**config.mk**
```make
export PLATFORM = ihp-sg13g2
export DESIGN_NAME = cd_tx_frame_flat
export DESIGN_NICKNAME = d
export VERILOG_FILES = /design/src/rtl/cd_tx_frame_if.sv /design/src/rtl/cd_tx_frame.sv /design/src/flat_wrapper.sv
export SDC_FILE = /design/constraint.sdc
export NUM_CORES = 1
export LEC_CHECK = 0
export BUFFER_PORTS_ARGS = -buffer_cell sg13g2_buf_2
export CORE_UTILIZATION = 45
export CTS_CLUSTER_SIZE = 7
export DETAILED_ROUTE_END_ITERATION = 7
export PLACE_DENSITY_LB_ADDON = 0.15
export REMOVE_ABC_BUFFERS = 1
export SYNTH_ARGS = -nofsm -noshare
export SYNTH_HDL_FRONTEND = slang
export SYNTH_SLANG_ARGS = --single-unit
```
**constraint.sdc**
```tcl
create_clock -name clk -period 1.3 [get_ports clk]
set_input_delay 0.26 -clock clk [delete_from_list [all_inputs] [get_ports clk]]
set_output_delay 0.26 -clock clk [all_outputs]
set_load 0.02 [all_outputs]
```
**src/rtl/cd_tx_frame_if.sv**
```systemverilog
// cd_tx_frame_if: bundle of every non-clock/reset signal of cd_tx_frame.
//   master : the frame feeder (cd_tx_frame) side
//   slave  : the environment side (buffer logic, frame RAM, serializer)
// Signal groups:
//   frame_valid/frame_done/frame_err/frame_cd  buffer status and completion pulses
//   ram_rd_en/ram_rd_addr/ram_rd_data           frame RAM read port (1-cycle latency)
//   data/has_data/ack_data/is_crc_byte/
//   is_last_byte/crc_data                       serializer byte handshake
//   break_req/has_break/ack_break               break request handshake
//   cd/err/abort                                serializer event pulses
interface cd_tx_frame_if;
    logic        frame_valid;
    logic        frame_done;
    logic        frame_err;
    logic        frame_cd;
    logic        ram_rd_en;
    logic [7:0]  ram_rd_addr;
    logic [7:0]  ram_rd_data;
    logic [7:0]  data;
    logic        has_data;
    logic        ack_data;
    logic        is_crc_byte;
    logic        is_last_byte;
    logic [15:0] crc_data;
    logic        break_req;
    logic        has_break;
    logic        ack_break;
    logic        cd;
    logic        err;
    logic        abort;

    modport master (
        input  frame_valid, ram_rd_data, ack_data, crc_data, break_req, ack_break, cd, err,
               abort,
        output frame_done, frame_err, frame_cd, ram_rd_en, ram_rd_addr, data, has_data,
               is_crc_byte, is_last_byte, has_break
    );

    modport slave (
        output frame_valid, ram_rd_data, ack_data, crc_data, break_req, ack_break, cd, err,
               abort,
        input  frame_done, frame_err, frame_cd, ram_rd_en, ram_rd_addr, data, has_data,
               is_crc_byte, is_last_byte, has_break
    );
endinterface

```
**src/rtl/cd_tx_frame.sv**
```systemverilog
// cd_tx_frame: feeds one frame (src, dst, len, data...) from the TX frame buffer RAM to the
// byte serializer, then appends the two live CRC bytes and flags the final byte. Handles
// collision retry, error drop, abort and break requests.
// Ports:
//   clk    system clock
//   reset  asynchronous active-high reset
//   bus    cd_tx_frame_if.master (buffer status, RAM read port, serializer handshake,
//          break handshake, cd/err/abort event pulses)
module cd_tx_frame #(
    parameter int unsigned MAX_DATA  = 253, // larger len bytes are clamped to this
    parameter int unsigned MAX_RETRY = 0    // collisions before drop; 0 retries forever
) (
    input logic           clk,
    input logic           reset,
    cd_tx_frame_if.master bus
);

    localparam int unsigned RW = (MAX_RETRY > 1) ? $clog2(MAX_RETRY + 1) : 1;
    localparam logic [RW-1:0] RETRY_MAX = RW'(MAX_RETRY);
    localparam logic [7:0] MAX_DATA8 = 8'(MAX_DATA);

    typedef enum logic [2:0] {StIdle, StRd, StSend, StCrcL, StCrcH} state_e;

    state_e        state;
    logic [8:0]    idx;
    logic [8:0]    last_idx;
    logic [RW-1:0] retry_cnt;
    logic          hold;
    logic [7:0]    data_q;
    logic          has_data_q;
    logic          is_crc_q;
    logic          is_last_q;
    logic          has_break_q;
    logic          done_q;
    logic          err_q;
    logic          cd_q;

    logic          active;
    logic          launch;
    logic          advance;
    logic [7:0]    len_clamped;
    logic [RW-1:0] retry_inc;
    logic          retry_limit;

    assign active = (state != StIdle);

    // The RAM needs its strobe one cycle before RD samples ram_rd_data, so the read request
    // is decoded combinationally in the cycle that leaves IDLE or accepts an ack in SEND.
    assign launch  = !reset && (state == StIdle) && bus.frame_valid && !hold && !bus.abort;
    assign advance = (state == StSend) && bus.ack_data && (idx != last_idx) &&
                     !bus.abort && !bus.err && !bus.cd;

    assign bus.ram_rd_en   = launch || advance;
    assign bus.ram_rd_addr = advance ? (idx[7:0] + 8'd1) : idx[7:0];

    assign len_clamped = (bus.ram_rd_data > MAX_DATA8) ? MAX_DATA8 : bus.ram_rd_data;

    assign retry_inc   = (retry_cnt == '1) ? retry_cnt : (retry_cnt + RW'(1));
    assign retry_limit = (MAX_RETRY != 0) && (retry_inc == RETRY_MAX);

    // CRC bytes come straight from the serializer's running CRC, not from a register.
    assign bus.data = is_crc_q ? (is_last_q ? bus.crc_data[15:8] : bus.crc_data[7:0]) : data_q;

    assign bus.has_data     = has_data_q;
    assign bus.is_crc_byte  = is_crc_q;
    assign bus.is_last_byte = is_last_q;
    assign bus.has_break    = has_break_q;
    assign bus.frame_done   = done_q;
    assign bus.frame_err    = err_q;
    assign bus.frame_cd     = cd_q;

    always_ff @(posedge clk or posedge reset) begin
        if (reset) begin
            state       <= StIdle;
            idx         <= '0;
            last_idx    <= 9'd2;
            retry_cnt   <= '0;
            hold        <= 1'b0;
            data_q      <= '0;
            has_data_q  <= 1'b0;
            is_crc_q    <= 1'b0;
            is_last_q   <= 1'b0;
            has_break_q <= 1'b0;
            done_q      <= 1'b0;
            err_q       <= 1'b0;
            cd_q        <= 1'b0;
        end else begin
            done_q <= 1'b0;
            err_q  <= 1'b0;
            cd_q   <= 1'b0;

            // Done/drop below overrides this clear; hold then falls once frame_valid is low.
            if (!bus.frame_valid) begin
                hold <= 1'b0;
            end

            // Break path is independent of the frame FSM; clear wins over a new request.
            if (bus.ack_break || bus.abort) begin
                has_break_q <= 1'b0;
            end else if (bus.break_req) begin
                has_break_q <= 1'b1;
            end

            if (bus.abort) begin
                state      <= StIdle;
                has_data_q <= 1'b0;
                is_crc_q   <= 1'b0;
                is_last_q  <= 1'b0;
                idx        <= '0;
                retry_cnt  <= '0;
            end else if (active && bus.err) begin
                state      <= StIdle;
                err_q      <= 1'b1;
                has_data_q <= 1'b0;
                is_crc_q   <= 1'b0;
                is_last_q  <= 1'b0;
                hold       <= 1'b1;
                idx        <= '0;
                retry_cnt  <= '0;
            end else if (active && bus.cd) begin
                state      <= StIdle;
                has_data_q <= 1'b0;
                is_crc_q   <= 1'b0;
                is_last_q  <= 1'b0;
                idx        <= '0;
                if (retry_limit) begin
                    err_q     <= 1'b1;
                    hold      <= 1'b1;
                    retry_cnt <= '0;
                end else begin
                    cd_q      <= 1'b1;
                    retry_cnt <= retry_inc;
                end
            end else begin
                unique case (state)
                    StIdle: begin
                        if (launch) begin
                            last_idx <= 9'd2;
                            state    <= StRd;
                        end
                    end
                    StRd: begin
                        data_q <= bus.ram_rd_data;
                        if (idx == 9'd2) begin
                            last_idx <= 9'd2 + {1'b0, len_clamped};
                        end
                        has_data_q <= 1'b1;
                        state      <= StSend;
                    end
                    StSend: begin
                        if (bus.ack_data) begin
                            if (idx == last_idx) begin
                                is_crc_q <= 1'b1;
                                state    <= StCrcL;
                            end else begin
                                // has_data stays high across the RAM read gap
                                idx   <= idx + 9'd1;
                                state <= StRd;
                            end
                        end
                    end
                    StCrcL: begin
                        if (bus.ack_data) begin
                            is_last_q <= 1'b1;
                            state     <= StCrcH;
                        end
                    end
                    StCrcH: begin
                        if (bus.ack_data) begin
                            has_data_q <= 1'b0;
                            is_crc_q   <= 1'b0;
                            is_last_q  <= 1'b0;
                            done_q     <= 1'b1;
                            hold       <= 1'b1;
                            idx        <= '0;
                            retry_cnt  <= '0;
                            state      <= StIdle;
                        end
                    end
                    default: state <= StIdle;
                endcase
            end
        end
    end

endmodule

```
**src/flat_wrapper.sv**
```systemverilog
// flat-port wrapper written by rule: the top's interface ports become plain ports
module cd_tx_frame_flat 
#(
    parameter int unsigned MAX_DATA  = 253,                                        
    parameter int unsigned MAX_RETRY = 0                                                
)
  (clk, reset, bus_frame_valid, bus_ram_rd_data, bus_ack_data, bus_crc_data, bus_break_req, bus_ack_break, bus_cd, bus_err, bus_abort, bus_frame_done, bus_frame_err, bus_frame_cd, bus_ram_rd_en, bus_ram_rd_addr, bus_data, bus_has_data, bus_is_crc_byte, bus_is_last_byte, bus_has_break);
  cd_tx_frame_if bus_i ();
  input logic clk;
  input logic reset;
  input wire logic [$bits(bus_i.frame_valid)-1:0] bus_frame_valid;
  input wire logic [$bits(bus_i.ram_rd_data)-1:0] bus_ram_rd_data;
  input wire logic [$bits(bus_i.ack_data)-1:0] bus_ack_data;
  input wire logic [$bits(bus_i.crc_data)-1:0] bus_crc_data;
  input wire logic [$bits(bus_i.break_req)-1:0] bus_break_req;
  input wire logic [$bits(bus_i.ack_break)-1:0] bus_ack_break;
  input wire logic [$bits(bus_i.cd)-1:0] bus_cd;
  input wire logic [$bits(bus_i.err)-1:0] bus_err;
  input wire logic [$bits(bus_i.abort)-1:0] bus_abort;
  output wire logic [$bits(bus_i.frame_done)-1:0] bus_frame_done;
  output wire logic [$bits(bus_i.frame_err)-1:0] bus_frame_err;
  output wire logic [$bits(bus_i.frame_cd)-1:0] bus_frame_cd;
  output wire logic [$bits(bus_i.ram_rd_en)-1:0] bus_ram_rd_en;
  output wire logic [$bits(bus_i.ram_rd_addr)-1:0] bus_ram_rd_addr;
  output wire logic [$bits(bus_i.data)-1:0] bus_data;
  output wire logic [$bits(bus_i.has_data)-1:0] bus_has_data;
  output wire logic [$bits(bus_i.is_crc_byte)-1:0] bus_is_crc_byte;
  output wire logic [$bits(bus_i.is_last_byte)-1:0] bus_is_last_byte;
  output wire logic [$bits(bus_i.has_break)-1:0] bus_has_break;
  assign bus_i.frame_valid = bus_frame_valid;
  assign bus_i.ram_rd_data = bus_ram_rd_data;
  assign bus_i.ack_data = bus_ack_data;
  assign bus_i.crc_data = bus_crc_data;
  assign bus_i.break_req = bus_break_req;
  assign bus_i.ack_break = bus_ack_break;
  assign bus_i.cd = bus_cd;
  assign bus_i.err = bus_err;
  assign bus_i.abort = bus_abort;
  assign bus_frame_done = bus_i.frame_done;
  assign bus_frame_err = bus_i.frame_err;
  assign bus_frame_cd = bus_i.frame_cd;
  assign bus_ram_rd_en = bus_i.ram_rd_en;
  assign bus_ram_rd_addr = bus_i.ram_rd_addr;
  assign bus_data = bus_i.data;
  assign bus_has_data = bus_i.has_data;
  assign bus_is_crc_byte = bus_i.is_crc_byte;
  assign bus_is_last_byte = bus_i.is_last_byte;
  assign bus_has_break = bus_i.has_break;
  cd_tx_frame #(.MAX_DATA(MAX_DATA), .MAX_RETRY(MAX_RETRY)) u_core (.clk(clk), .reset(reset), .bus(bus_i));
endmodule
```
=== Word-level counts from Yosys, hierarchy flattened ===
Index checks and enable logic that the tools add are counted.
Widths: inputs -> output; s select.

* Register bits: 37
* Bits in latches: 0
* Memory bits (read-only): 0
* Word-level logic and storage cells: 123
* Memories kept: 0
* RAM bits: 0

* Bitwise gates (word level): 3
* Eq/ne operators: 15
* Reductions and logical operators: 32
* Shift-type cells: 0
* Add/subtract/negate cells: 3
* $mul: 0
* Div/mod/pow operators: 0
* $lt $le $gt $ge: 1
* Mux-type cells: 57

{| class="wikitable"
|+ Operator list
! cell !! count
|-
| $mux 9 || 8
|-
| $pmux 9 s2 || 2
|-
| $mux 8 || 4
|-
| $mux 1 || 31
|-
| $mux 3 || 7
|-
| $reduce_and 4->1 || 4
|-
| $ne 5x5->1 const B || 3
|-
| $pmux 3 s5 || 1
|-
| $reduce_bool 5->1 || 3
|-
| $logic_and 1x1->1 || 11
|-
| $ne 5x3->1 const B || 2
|-
| $add 2x8->9 const A || 1
|-
| $add 9x1->9 const B || 1
|-
| $eq 9x2->1 const B || 1
|-
| $eq 9x9->1 || 1
|-
| $ne 9x9->1 || 1
|-
| $add 8x1->8 const B || 1
|-
| $gt 8x8->1 const B || 1
|-
| $eq 3x2->1 const B || 2
|-
| $pmux 1 s2 || 3
|-
| $reduce_and 6->1 || 1
|-
| $logic_not 1->1 || 5
|-
| $ne 5x4->1 const B || 1
|-
| $ne 2x1->1 const B || 2
|-
| 10 further kinds || 14
|}

=== Longest topological paths before layout ===
Gate-level depths: netlist of run 1.

* Word-level depth: 10
* Depth in mapped cells: 8

=== Least setup slack after synthesis of run 1 ===
Ideal clock, no wire load.

* Path type: reg2out
* Start point: reg u_core.idx[2]
* End point: out bus_ram_rd_addr[2]
* Cell stages (with the launch flop): 7
* Path buffers: 1
* Path slack: 13 ps
* Data arrival time: 1027 ps
* Cell sequence: dfrbpq_1 > xnor2_1 > nand4_1 > nor3_1 > buf_2 > or4_1 > xnor2_1

* Longest elaborated chain between the ends: 6
* Elaborated cells on any way between the ends: 7
* Classes of those cells: 1 x add/sub; 1 x eq/ne; 1 x mux; 4 x reduce/logical

{| class="wikitable"
|+ RTL lines
! element !! line !! source
|-
| from (decl) || cd_tx_frame.sv:25 || <nowiki>logic [8:0] idx;</nowiki>
|-
| from (signal assigned) || cd_tx_frame.sv:157 || <nowiki>idx <= idx + 9'd1;</nowiki>
|-
| parallel branches: the longest is 5 deep, another holds $add 8x1->8 || n/a ||
|-
| $mux 8 * || cd_tx_frame.sv:54 || <nowiki>assign bus.ram_rd_addr = advance ? (idx[7:0] + 8'd1) : idx[7:0];</nowiki>
|-
| to (decl) || flat_wrapper.sv:24 || <nowiki>output wire logic [$bits(bus_i.ram_rd_addr)-1:0] bus_ram_rd_addr;</nowiki>
|}

Every way passes the cells marked *.

=== Final worst setup path of run 1 ===
* Start point: reg u_core.last_idx[6]
* End point: out bus_ram_rd_addr[1]

* Longest elaborated chain between the ends: 6

{| class="wikitable"
|+ RTL lines
! element !! line !! source
|-
| from (decl) || cd_tx_frame.sv:26 || <nowiki>logic [8:0] last_idx;</nowiki>
|-
| from (signal assigned) || cd_tx_frame.sv:145 || <nowiki>last_idx <= 9'd2 + {1'b0, len_clamped};</nowiki>
|-
| $ne 9x9->1 || cd_tx_frame.sv:50 || <nowiki>assign advance = (state == StSend) && bus.ack_data && (idx != last_idx) &&</nowiki>
|-
| $logic_and 1x1->1 (2 in series) || cd_tx_frame.sv:50 ||
|-
| $logic_and 1x1->1 (2 in series) || cd_tx_frame.sv:51 || <nowiki>!bus.abort && !bus.err && !bus.cd;</nowiki>
|-
| $mux 8 || cd_tx_frame.sv:54 ||
|}

No other way between the ends.

==> run metrics, run 1 <==
cell-internal power=2.42 mW; Max Clock Skew=4.12 ps; area occupied by multi-input gates=2090 µm²; worst slew slack as a fraction of its limit=0.915; nature of the critical path startpoint=flop; final-report max-slew violation count=0; final WL=8620 µm; num rows=24; number of hold violations in the final report=0; total I/O pin count=between 50 and 60; RSZ-0062 raised after global routing=true; Antenna Nets Post-Route=0; clock network power share=0.164; status=complete, but fails checks; combinational fraction of design power=0.274; peak fanout along the critical path=8; power density cells=603 nW/µm²; port bufs=56; failing checks=setup timing; Final period util=1.19; worst min-delay path class=primary input to flop; max-capacitance violation count=0; hold slack final=151 ps; CTS Buffer Depth=2; NetSw=a little under 800 µW; area of the core=8580 µm²; CTS clk-pin slew, worst paths=40 ps; number of max-fanout violations in the final report=0; first-pass GRT wire length=14000 µm; Final #Nets=432; Design Power=3.21 mW; relative contribution of sequential cells to total power=0.563; area of the die=approximately 17000 µm²; area used by sequential logic in the layout=about 1800 µm²; sequential cell area fraction in the yosys report=0.435; Req. time, crit path=roughly 1000 ps; CP arrival=1290 ps; DRC viols=0; gp weighted congestion=0.550; Layout fillers=between 400 and 500; number of sinks driven by the clock tree=36; Lkg Pwr=230 nW; DP Cell Count=376; peak supply drop=0.00486 V; Clock H-tree levels=3; initial standard-cell utilization of the core=0.473; maximum number of pins on one net before global-route repair=9; root buffer cell=sg13g2_buf_4; fraction of power spent switching nets=0.247; vias in the first global route=2309; flip-flop and latch count after synthesis=36; combined area of all synthesized cells=4060 µm²; tap cells=0; Global Route Usage Sum=0.0721; worst setup slack before clock tree synthesis=-148 ps; distinct cell type count after synthesis=29; count of mapped cells out of synthesis=266; finished layout cell area=5320 µm²; insertion delay of the later-clocked pin in the worst-skew pair=220 ps; minimum setup slack in the final design=-253 ps; Critical Path End Type=output port; number of diodes=0; actual transition at the worst max-transition pin=~210 ps; count of warnings emitted by yosys=1; final routed wire length divided by cell count=21.5 µm; Synth Area per Inst=15.3 µm²; layout overhead on the synthesized area=31.2%; Die Span X=130 µm; Via-to-Cell Ratio=between 5 and 6; Post-Place Cell Area=4980 µm²; aggregate global routing overflow=0; final-report setup violation count=9; maximum operating frequency=roughly 640 MHz; drt pass-1 iters=4; non-filler instance count after layout=401; total of hold buffers inserted after clock tree synthesis=0; die span in y=around 130 µm; Setup Crit Path Kind=flop to output port; Vias=2228; TritonCTS clock tree=done; iteration-0 DRC count of the detailed router=142; clock period minus worst slack=between 1500 and 2000 ps; DP HPWL=6800 µm; TritonCTS Buffers=9; initial antenna violation count=0; fraction of layout cells with a size suffix above 1=0.252
==> cell families after synthesis <==
group	count (synthesis)	synth area share
multiplexers	11	0.0492
buffers and inverters	33	0.0595
AND/OR/NAND/NOR	107	0.246
XOR/XNOR	19	0.0680
AO/OA/AOI/OAI	60	0.143
flip-flops	36	0.435
==> metrics by stage <==
stage / utilization / TNS [ps]
floorplan: - / -2280
global placement: 0.581 / -609
detailed placement: 0.581 / -841
CTS: 0.614 / -2060
global route: 0.621 / -3110
finish: 0.621 / -2070
==> Yosys cell counts <==
| library cell | n | area, µm² |
|---|---|---|
| sg13g2_o21ai_1 | 15 | 136 |
| sg13g2_a21o_1 | 3 | 38.1 |
| sg13g2_dfrbpq_1 | 36 | 1760 |
| sg13g2_nand2b_1 | 1 | 9.07 |
| sg13g2_and2_1 | 10 | 90.7 |
| sg13g2_xnor2_1 | 17 | 247 |
| sg13g2_nand2_2 | 3 | 32.7 |
| sg13g2_nor2_1 | 25 | 181 |
| sg13g2_a22oi_1 | 8 | 86.8 |
| sg13g2_nor4_1 | 3 | 32.7 |
| sg13g2_buf_4 | 2 | 29.0 |
| sg13g2_or3_1 | 1 | 12.7 |
| sg13g2_nand2_1 | 13 | 94.3 |
| sg13g2_nor3_1 | 11 | 99.8 |
| sg13g2_nor3_2 | 2 | 32.7 |
| sg13g2_buf_1 | 4 | 29.0 |
| sg13g2_a221oi_1 | 2 | 29.0 |
| sg13g2_or2_1 | 4 | 36.3 |
| sg13g2_mux2_1 | 11 | 200 |
| sg13g2_and3_1 | 1 | 12.7 |
| sg13g2_buf_2 | 5 | 45.4 |
| sg13g2_nand4_1 | 8 | 87.1 |
| sg13g2_inv_1 | 21 | 114 |
| sg13g2_nor2b_1 | 2 | 18.1 |
| sg13g2_buf_8 | 1 | 23.6 |
| sg13g2_xor2_1 | 2 | 29.0 |
| sg13g2_nand3_1 | 14 | 127 |
| sg13g2_or4_1 | 9 | 131 |
| sg13g2_a21oi_1 | 32 | 290 |
==> sequential cells by signal (all words and copies together), names as in the netlist <==
| signal | cells |
|---|---|
| u_core.hold | 1 |
| u_core.bus.is_last_byte | 1 |
| u_core.bus.frame_cd | 1 |
| u_core.bus.frame_err | 1 |
| u_core.bus.has_break | 1 |
| u_core.bus.frame_done | 1 |
| u_core.last_idx | 8 |
| u_core.idx | 9 |
| u_core.data_q | 8 |
| u_core.bus.is_crc_byte | 1 |
| u_core.bus.has_data | 1 |
| u_core.state | 3 |
==> per-layer routing <==
metal,GRT usage,share of wire,wire [µm]
Metal5,0,0,0
Metal4,0,0.013,110
Metal3,0.122,0.49,4240
Metal2,0.172,0.50,4280
==> critical path: stages, from the launching register on <==
cell and delay, ps:
sg13g2_dfrbpq_2 190, sg13g2_xnor2_1 90, sg13g2_nand4_1 170, sg13g2_nor3_1 110, sg13g2_buf_2 110, sg13g2_buf_8 80
sg13g2_or4_1 90, sg13g2_xnor2_1 100, sg13g2_buf_2 120
==> repair_timing <==
action | 4_1_cts | 5_1_grt
gates resized for setup | 16 | 6
setup endpoints to repair | 9 | 17
setup buffers | 8 | 4
pin swaps | 12 | 8
==> path summary, 6_finish.rpt <==
path                                     start                   end  cells after the start  slack [ps]
setup / recovery            u_core.last_idx[6]    bus_ram_rd_addr[1]                      8        -250
hold / removal                   bus_ack_break  u_core.bus.has_break                      2         150
setup reg to reg            u_core.last_idx[6]         u_core.idx[7]                     10          70
hold reg to reg            u_core.bus.has_data   u_core.bus.has_data                      2         300
max in group asynchronous                reset    u_core.last_idx[3]                      4         640
min in group asynchronous                reset  u_core.bus.frame_err                      2         360
==> power groups by stage <==
stage | sequential (mW) | combinational [mW] | clock (mW)
final | 1.81 | 0.879 | 0.525
after global routing | 1.82 | 0.969 | 0.582
after CTS | 1.81 | 0.869 | 0.538
after detailed placement | 1.81 | 0.821 | 0
after global placement | 1.80 | 0.819 | 0
after floorplan | 1.83 | 0.423 | 0
==> placed cells by master, fill, tap and decap left out, drive strengths merged <==
cell / instances
or4: 9
o21ai: 15
or3: 1
a22oi: 8
dfrbpq: 36
a221oi: 2
mux2: 11
xnor2: 17
a21o: 3
buf: 143
nand4: 8
and2: 10
nand2b: 1
nor2: 25
inv: 25
nand2: 16
nand3: 14
xor2: 2
nor2b: 2
nor4: 3
or2: 4
nor3: 13
and3: 1
a21oi: 32
==> area by class of cell <==
cell class              count  area share
inverters                  21      0.0215
multi-input cells         197       0.392
clock inverters             4     0.00409
repair buffers            134       0.223
flip-flops and latches     36       0.335
clock buffers               9      0.0245
No activity file was read; power rests on OpenSTA's default activity.
==> run 2, diff against run 1 <==
--- a/config.mk
+++ b/config.mk
@@ -6,10 +6,11 @@
 export NUM_CORES = 1
 export LEC_CHECK = 0
 export BUFFER_PORTS_ARGS = -buffer_cell sg13g2_buf_2
+export CAP_MARGIN = 30
 export CORE_UTILIZATION = 45
 export CTS_CLUSTER_SIZE = 7
 export DETAILED_ROUTE_END_ITERATION = 7
-export PLACE_DENSITY_LB_ADDON = 0.15
+export PLACE_DENSITY_LB_ADDON = 0.25
 export REMOVE_ABC_BUFFERS = 1
 export SYNTH_ARGS = -nofsm -noshare
 export SYNTH_HDL_FRONTEND = slang
==> run metrics, run 2 (synthesis results as in run 1) <==
actual transition at the worst max-transition pin=234 ps; worst setup slack before clock tree synthesis=-92.5 ps; number of hold violations in the final report=0; cell repeated most along the worst path=sg13g2_xnor2_1; clock period minus worst slack=around 1600 ps; final-report max-slew violation count=0; final-report setup violation count=11; iteration-0 DRC count of the detailed router=213; final routed wire length divided by cell count=~22 µm; Die Span X=130 µm; worst slew slack as a fraction of its limit=0.907; minimum setup slack in the final design=-292 ps; die span in y=around 130 µm; status=complete, but fails checks; maximum single-stage delay on the critical path=210 ps; number of sinks driven by the clock tree=36; Via-to-Cell Ratio=5.52; total I/O pin count=57; Core Util, Final=0.626; drt pass-1 iters=4; worst min-delay path class=primary input to flop; max-capacitance violation count=0; most common library cell in the layout ignoring fill and taps=sg13g2_buf_1; tap cells=0; DRC viols=0; total of hold buffers inserted after clock tree synthesis=0; Req. time, crit path=1040 ps; Setup Crit Path Kind=flop to output port; insertion delay of the later-clocked pin in the worst-skew pair=230 ps; initial antenna violation count=0; first-pass GRT wire length=between 10000 and 15000 µm; peak fanout along the critical path=8; power density cells=603 nW/µm²; TritonCTS clock tree=done; aggregate global routing overflow=0; Vias=between 2000 and 2500; Clock H-tree levels=3; Antenna Nets Post-Route=0; crit path max-delay cell type=sg13g2_nand4_1; Final period util=1.22; DP HPWL=6960 µm; maximum operating frequency=628 MHz; nature of the critical path startpoint=flop; Layout fillers=493; number of diodes=0; vias in the first global route=~2300; gp weighted congestion=0.556; Final #Nets=442; area of the die=about 17000 µm²; register with the most flip-flops=u_core.idx; final WL=8980 µm; port bufs=56; Largest regs=u_core.idx: 9 flops, u_core.data_q: 8 flops, u_core.last_idx: 8 flops; RSZ-0062 raised after global routing=true; fraction of layout cells with a size suffix above 1=0.243; Max Clock Skew=between 9 and 10 ps; CTS Buffer Depth=2; Design Power=approximately 3.2 mW; num rows=24; Lkg Pwr=approximately 220 nW; most used cells in the layout excluding fill and tap cells=sg13g2_buf_1, sg13g2_buf_2, sg13g2_a21oi_1; failing checks=setup timing; Critical Path End Type=output port; peak supply drop=~0.009 V; layout overhead on the synthesized area=32.3%; TritonCTS Buffers=9; maximum number of pins on one net before global-route repair=9; max reg flops=9; CP arrival=~1300 ps; number of max-fanout violations in the final report=0; cells traversed along the worst timing path=xnor2_1, nand4_1, nor3_2, buf_8, or4_1, xnor2_1, buf_2; CTS clk-pin slew, worst paths=approximately 40 ps; root buffer cell=sg13g2_buf_4; initial standard-cell utilization of the core=0.473; Global Route Usage Sum=0.0731; area of the core=8580 µm²
[run 2: changes by cell type in the layout (fill, tap and decap cells not counted)]
| cell | delta |
|---|---|
| sg13g2_dfrbpq_1 | +2 |
| sg13g2_nor4_1 | +2 |
| sg13g2_inv_1 | -1 |
| sg13g2_buf_4 | -1 |
| sg13g2_a21oi_1 | -2 |
| sg13g2_a21oi_2 | +2 |
| sg13g2_inv_2 | +1 |
| sg13g2_nor4_2 | -2 |
| sg13g2_nor3_2 | +1 |
| sg13g2_dfrbpq_2 | -2 |
| sg13g2_buf_8 | -1 |
| sg13g2_buf_2 | +1 |
| sg13g2_nor3_1 | -1 |
| sg13g2_buf_1 | +11 |
[run 2: area by class of cell]
cell class	instances	area, µm²	area share
multi-input cells	197	2080	0.388
flip-flops and latches	36	1780	0.332
repair buffers	144	1240	0.230
inverters	21	116	0.0216
clock inverters	4	21.8	0.00406
clock buffers	9	131	0.0243
[run 2: what timing repair did]
| item | in CTS | in global routing |
|---|---|---|
| resized for setup | 23 | 7 |
| pin swaps | 16 | 11 |
| endpoints found under the setup margin | 9 | 13 |
| setup buffers | 13 | 9 |
[run 2: power breakdown]
| part | switching, mW | internal, mW |
|---|---|---|
| Clock | 0.259 | 0.262 |
| Sequential | 0.0709 | 1.73 |
| Combinational | 0.483 | 0.430 |
[run 2: critical path: cells and delay by family (launching register included)]
kind                   cells  cell delay [ps]
flip-flops                 1              200
buffers and inverters      2              240
XOR/XNOR                   2              190
AND/OR/NAND/NOR            3              480
[run 2: final timing paths]
kind	start	end	slack, ps	cells after the start
min reg2reg	u_core.bus.has_data	u_core.bus.has_data	300	2
max in group asynchronous	reset	u_core.last_idx[0]	640	3
min	bus_ack_break	u_core.bus.has_break	150	2
min in group asynchronous	reset	u_core.state[0]	350	2
max	u_core.idx[2]	bus_ram_rd_addr[1]	-290	7
max reg2reg	u_core.idx[1]	u_core.idx[6]	-280	17
[run 2: through the flow]
stage               hold slack, ps  instance area, µm²  std cells  TNS [ps]
finish                         152                5370        411     -2730
global route                   127                5370        411     -3830
CTS                            139                5290        402     -2060
detailed placement             292                4940        376      -778
global placement               288                4940        376      -477
floorplan                      274                3930        254     -2280
[run 2: metal layers]
| metal | routed length (µm) | track usage |
|---|---|---|
| Metal3 | 4110 | 0.118 |
| Metal5 | 0 | 0 |
| Metal4 | 166 | 0 |
| Metal2 | 4700 | 0.182 |
==> run 3, diff against run 2 <==
--- a/config.mk
+++ b/config.mk
@@ -7,6 +7,7 @@
 export LEC_CHECK = 0
 export BUFFER_PORTS_ARGS = -buffer_cell sg13g2_buf_2
 export CAP_MARGIN = 30
+export CORE_MARGIN = 20
 export CORE_UTILIZATION = 45
 export CTS_CLUSTER_SIZE = 7
 export DETAILED_ROUTE_END_ITERATION = 7
==> run metrics, run 3 (synthesis results as in run 1) <==
final-report setup violation count=9; worst slew slack as a fraction of its limit=0.911; depth of the worst register-to-register path=9; DP Cell Count=375; number of sinks driven by the clock tree=36; peak fanout along the critical path=8; Global Route Usage Sum=0.0703; die span in y=135 µm; Critical Path End=bus_ram_rd_addr[3]; first-pass GRT wire length=about 14000 µm; NetSw=801 µW; Antenna Nets Post-Route=0; maximum number of pins on one net before global-route repair=9; sum of buffers and inverters on the critical path=3; drt pass-1 iters=4; DRC viols=0; DP HPWL=slightly above 7000 µm; Max Clock Skew=5.61 ps; gp weighted congestion=about 0.5; Setup crit start=u_core.idx[6]; Post-Place Cell Area=4940 µm²; CTS Buffer Depth=2; actual transition at the worst max-transition pin=222 ps; CP Depth=8; Final period util=1.24; Design Power=3.19 mW; finished layout cell area=5230 µm²; reg-to-reg startpoint=u_core.idx[6]; tap cells=0; max-capacitance violation count=0; Layout fillers=486; worst r2r dst=u_core.bus.is_crc_byte; Metal3 Wirelength=4260 µm; RSZ-0062 raised after global routing=true; TritonCTS clock tree=done; area used by sequential logic in the layout=around 1800 µm²; most common library cell in the layout ignoring fill and taps=sg13g2_buf_1; Setup Crit Path Kind=flop to output port; maximum operating frequency=a little over 600 MHz; insertion delay of the later-clocked pin in the worst-skew pair=220 ps; Lkg Pwr=231 nW; register with the most flip-flops=u_core.idx; post-route Metal2 wirelength=between 4000 and 5000 µm; status=complete, but fails checks; Via-to-Cell Ratio=5.54; worst min-delay path class=primary input to flop; final-report max-slew violation count=0; area occupied by multi-input gates=2080 µm²; fraction of power spent switching nets=0.251; peak supply drop=0.00535 V; max reg flops=9; maximum single-stage delay on the critical path=approximately 190 ps; fraction of layout cells with a size suffix above 1=0.228; num rows=24; Largest regs=u_core.idx: 9 flops, u_core.data_q: 8 flops, u_core.last_idx: 8 flops; Critical Path End Type=output port; minimum setup slack in the final design=-314 ps; CTS clk-pin slew, worst paths=40 ps; R2R setup slack=60 ps; vias in the first global route=2355; Vias=approximately 2200; relative contribution of sequential cells to total power=0.564; cells traversed along the worst timing path=xnor2_1, nand4_1, nor3_1, buf_2, buf_8, or4_1, xnor2_1, buf_2; number of max-fanout violations in the final report=0; iteration-0 DRC count of the detailed router=116; aggregate global routing overflow=0; Die Span X=135 µm; clock network power share=0.166; failing checks=setup timing; clock period minus worst slack=between 1500 and 2000 ps; final routed wire length divided by cell count=22.3 µm; total of hold buffers inserted after clock tree synthesis=0; Metal4 WL=115 µm; most used cells in the layout excluding fill and tap cells=sg13g2_buf_1, sg13g2_buf_2, sg13g2_a21oi_1; Clock H-tree levels=3; CP arrival=1350 ps; cell-internal power=2.38 mW; area of the die=roughly 18000 µm²; TritonCTS Buffers=9; cell family contributing the most delay on the critical path=simple AND/OR/NAND/NOR gates; port bufs=56; root buffer cell=sg13g2_buf_4; combinational fraction of design power=0.270; final WL=8940 µm; number of diodes=0; initial standard-cell utilization of the core=0.473; Req. time, crit path=1040 ps; layout overhead on the synthesized area=28.9%; power density cells=~600 nW/µm²; area of the core=around 8600 µm²; total I/O pin count=57; number of hold violations in the final report=0; worst setup slack before clock tree synthesis=-140 ps; non-filler instance count after layout=400; Final #Nets=431; initial antenna violation count=0; crit path max-delay cell type=sg13g2_dfrbpq_1; nature of the critical path startpoint=flop
==> run 3: power by group through the flow <==
stage | Clock [mW] | Combinational [mW] | Sequential [mW]
after global placement | 0 | 0.815 | 1.80
after detailed placement | 0 | 0.826 | 1.81
final | 0.530 | 0.860 | 1.80
after floorplan | 0 | 0.423 | 1.83
after global routing | 0.586 | 0.945 | 1.80
after CTS | 0.545 | 0.848 | 1.79
==> run 3: metal layers <==
layer,part of all wire,global-route usage
Metal2,0.51,0.166
Metal3,0.48,0.120
Metal4,0.013,0
Metal5,0,0
==> run 3: layout make-up <==
cell class                      instances  share of cell area
Clock buffer                            9              0.0250
Multi-Input combinational cell        197               0.397
Clock inverter                          4             0.00416
Sequential cell                        36               0.339
Timing Repair Buffer                  133               0.213
Inverter                               21              0.0218
==> run 3: how the worst min path moves through the flow <==
stage                             start              endpoint  slack [ps]  cells past startpoint
floorplan            u_core.last_idx[1]    u_core.last_idx[1]         270                      2
global placement    u_core.bus.has_data   u_core.bus.has_data         290                      2
detailed placement  u_core.bus.has_data   u_core.bus.has_data         290                      2
CTS                       bus_ack_break  u_core.bus.has_break         140                      2
global route              bus_ack_break  u_core.bus.has_break         130                      2
finish                    bus_ack_break  u_core.bus.has_break         150                      2
==> run 3: repair_timing <==
item	4_1_cts	5_1_grt
resized for setup	9	6
endpoints found under the setup margin	9	14
pin swaps	9	9
setup buffers	6	6
==> run 3: through the flow <==
stage	utilization	TNS [ps]	hold WS [ps]
after detailed placement	0.576	-1020	294
final	0.610	-2380	154
after global routing	0.610	-3210	132
after CTS	0.603	-2320	144
after floorplan	-	-2280	274
after global placement	0.576	-630	289
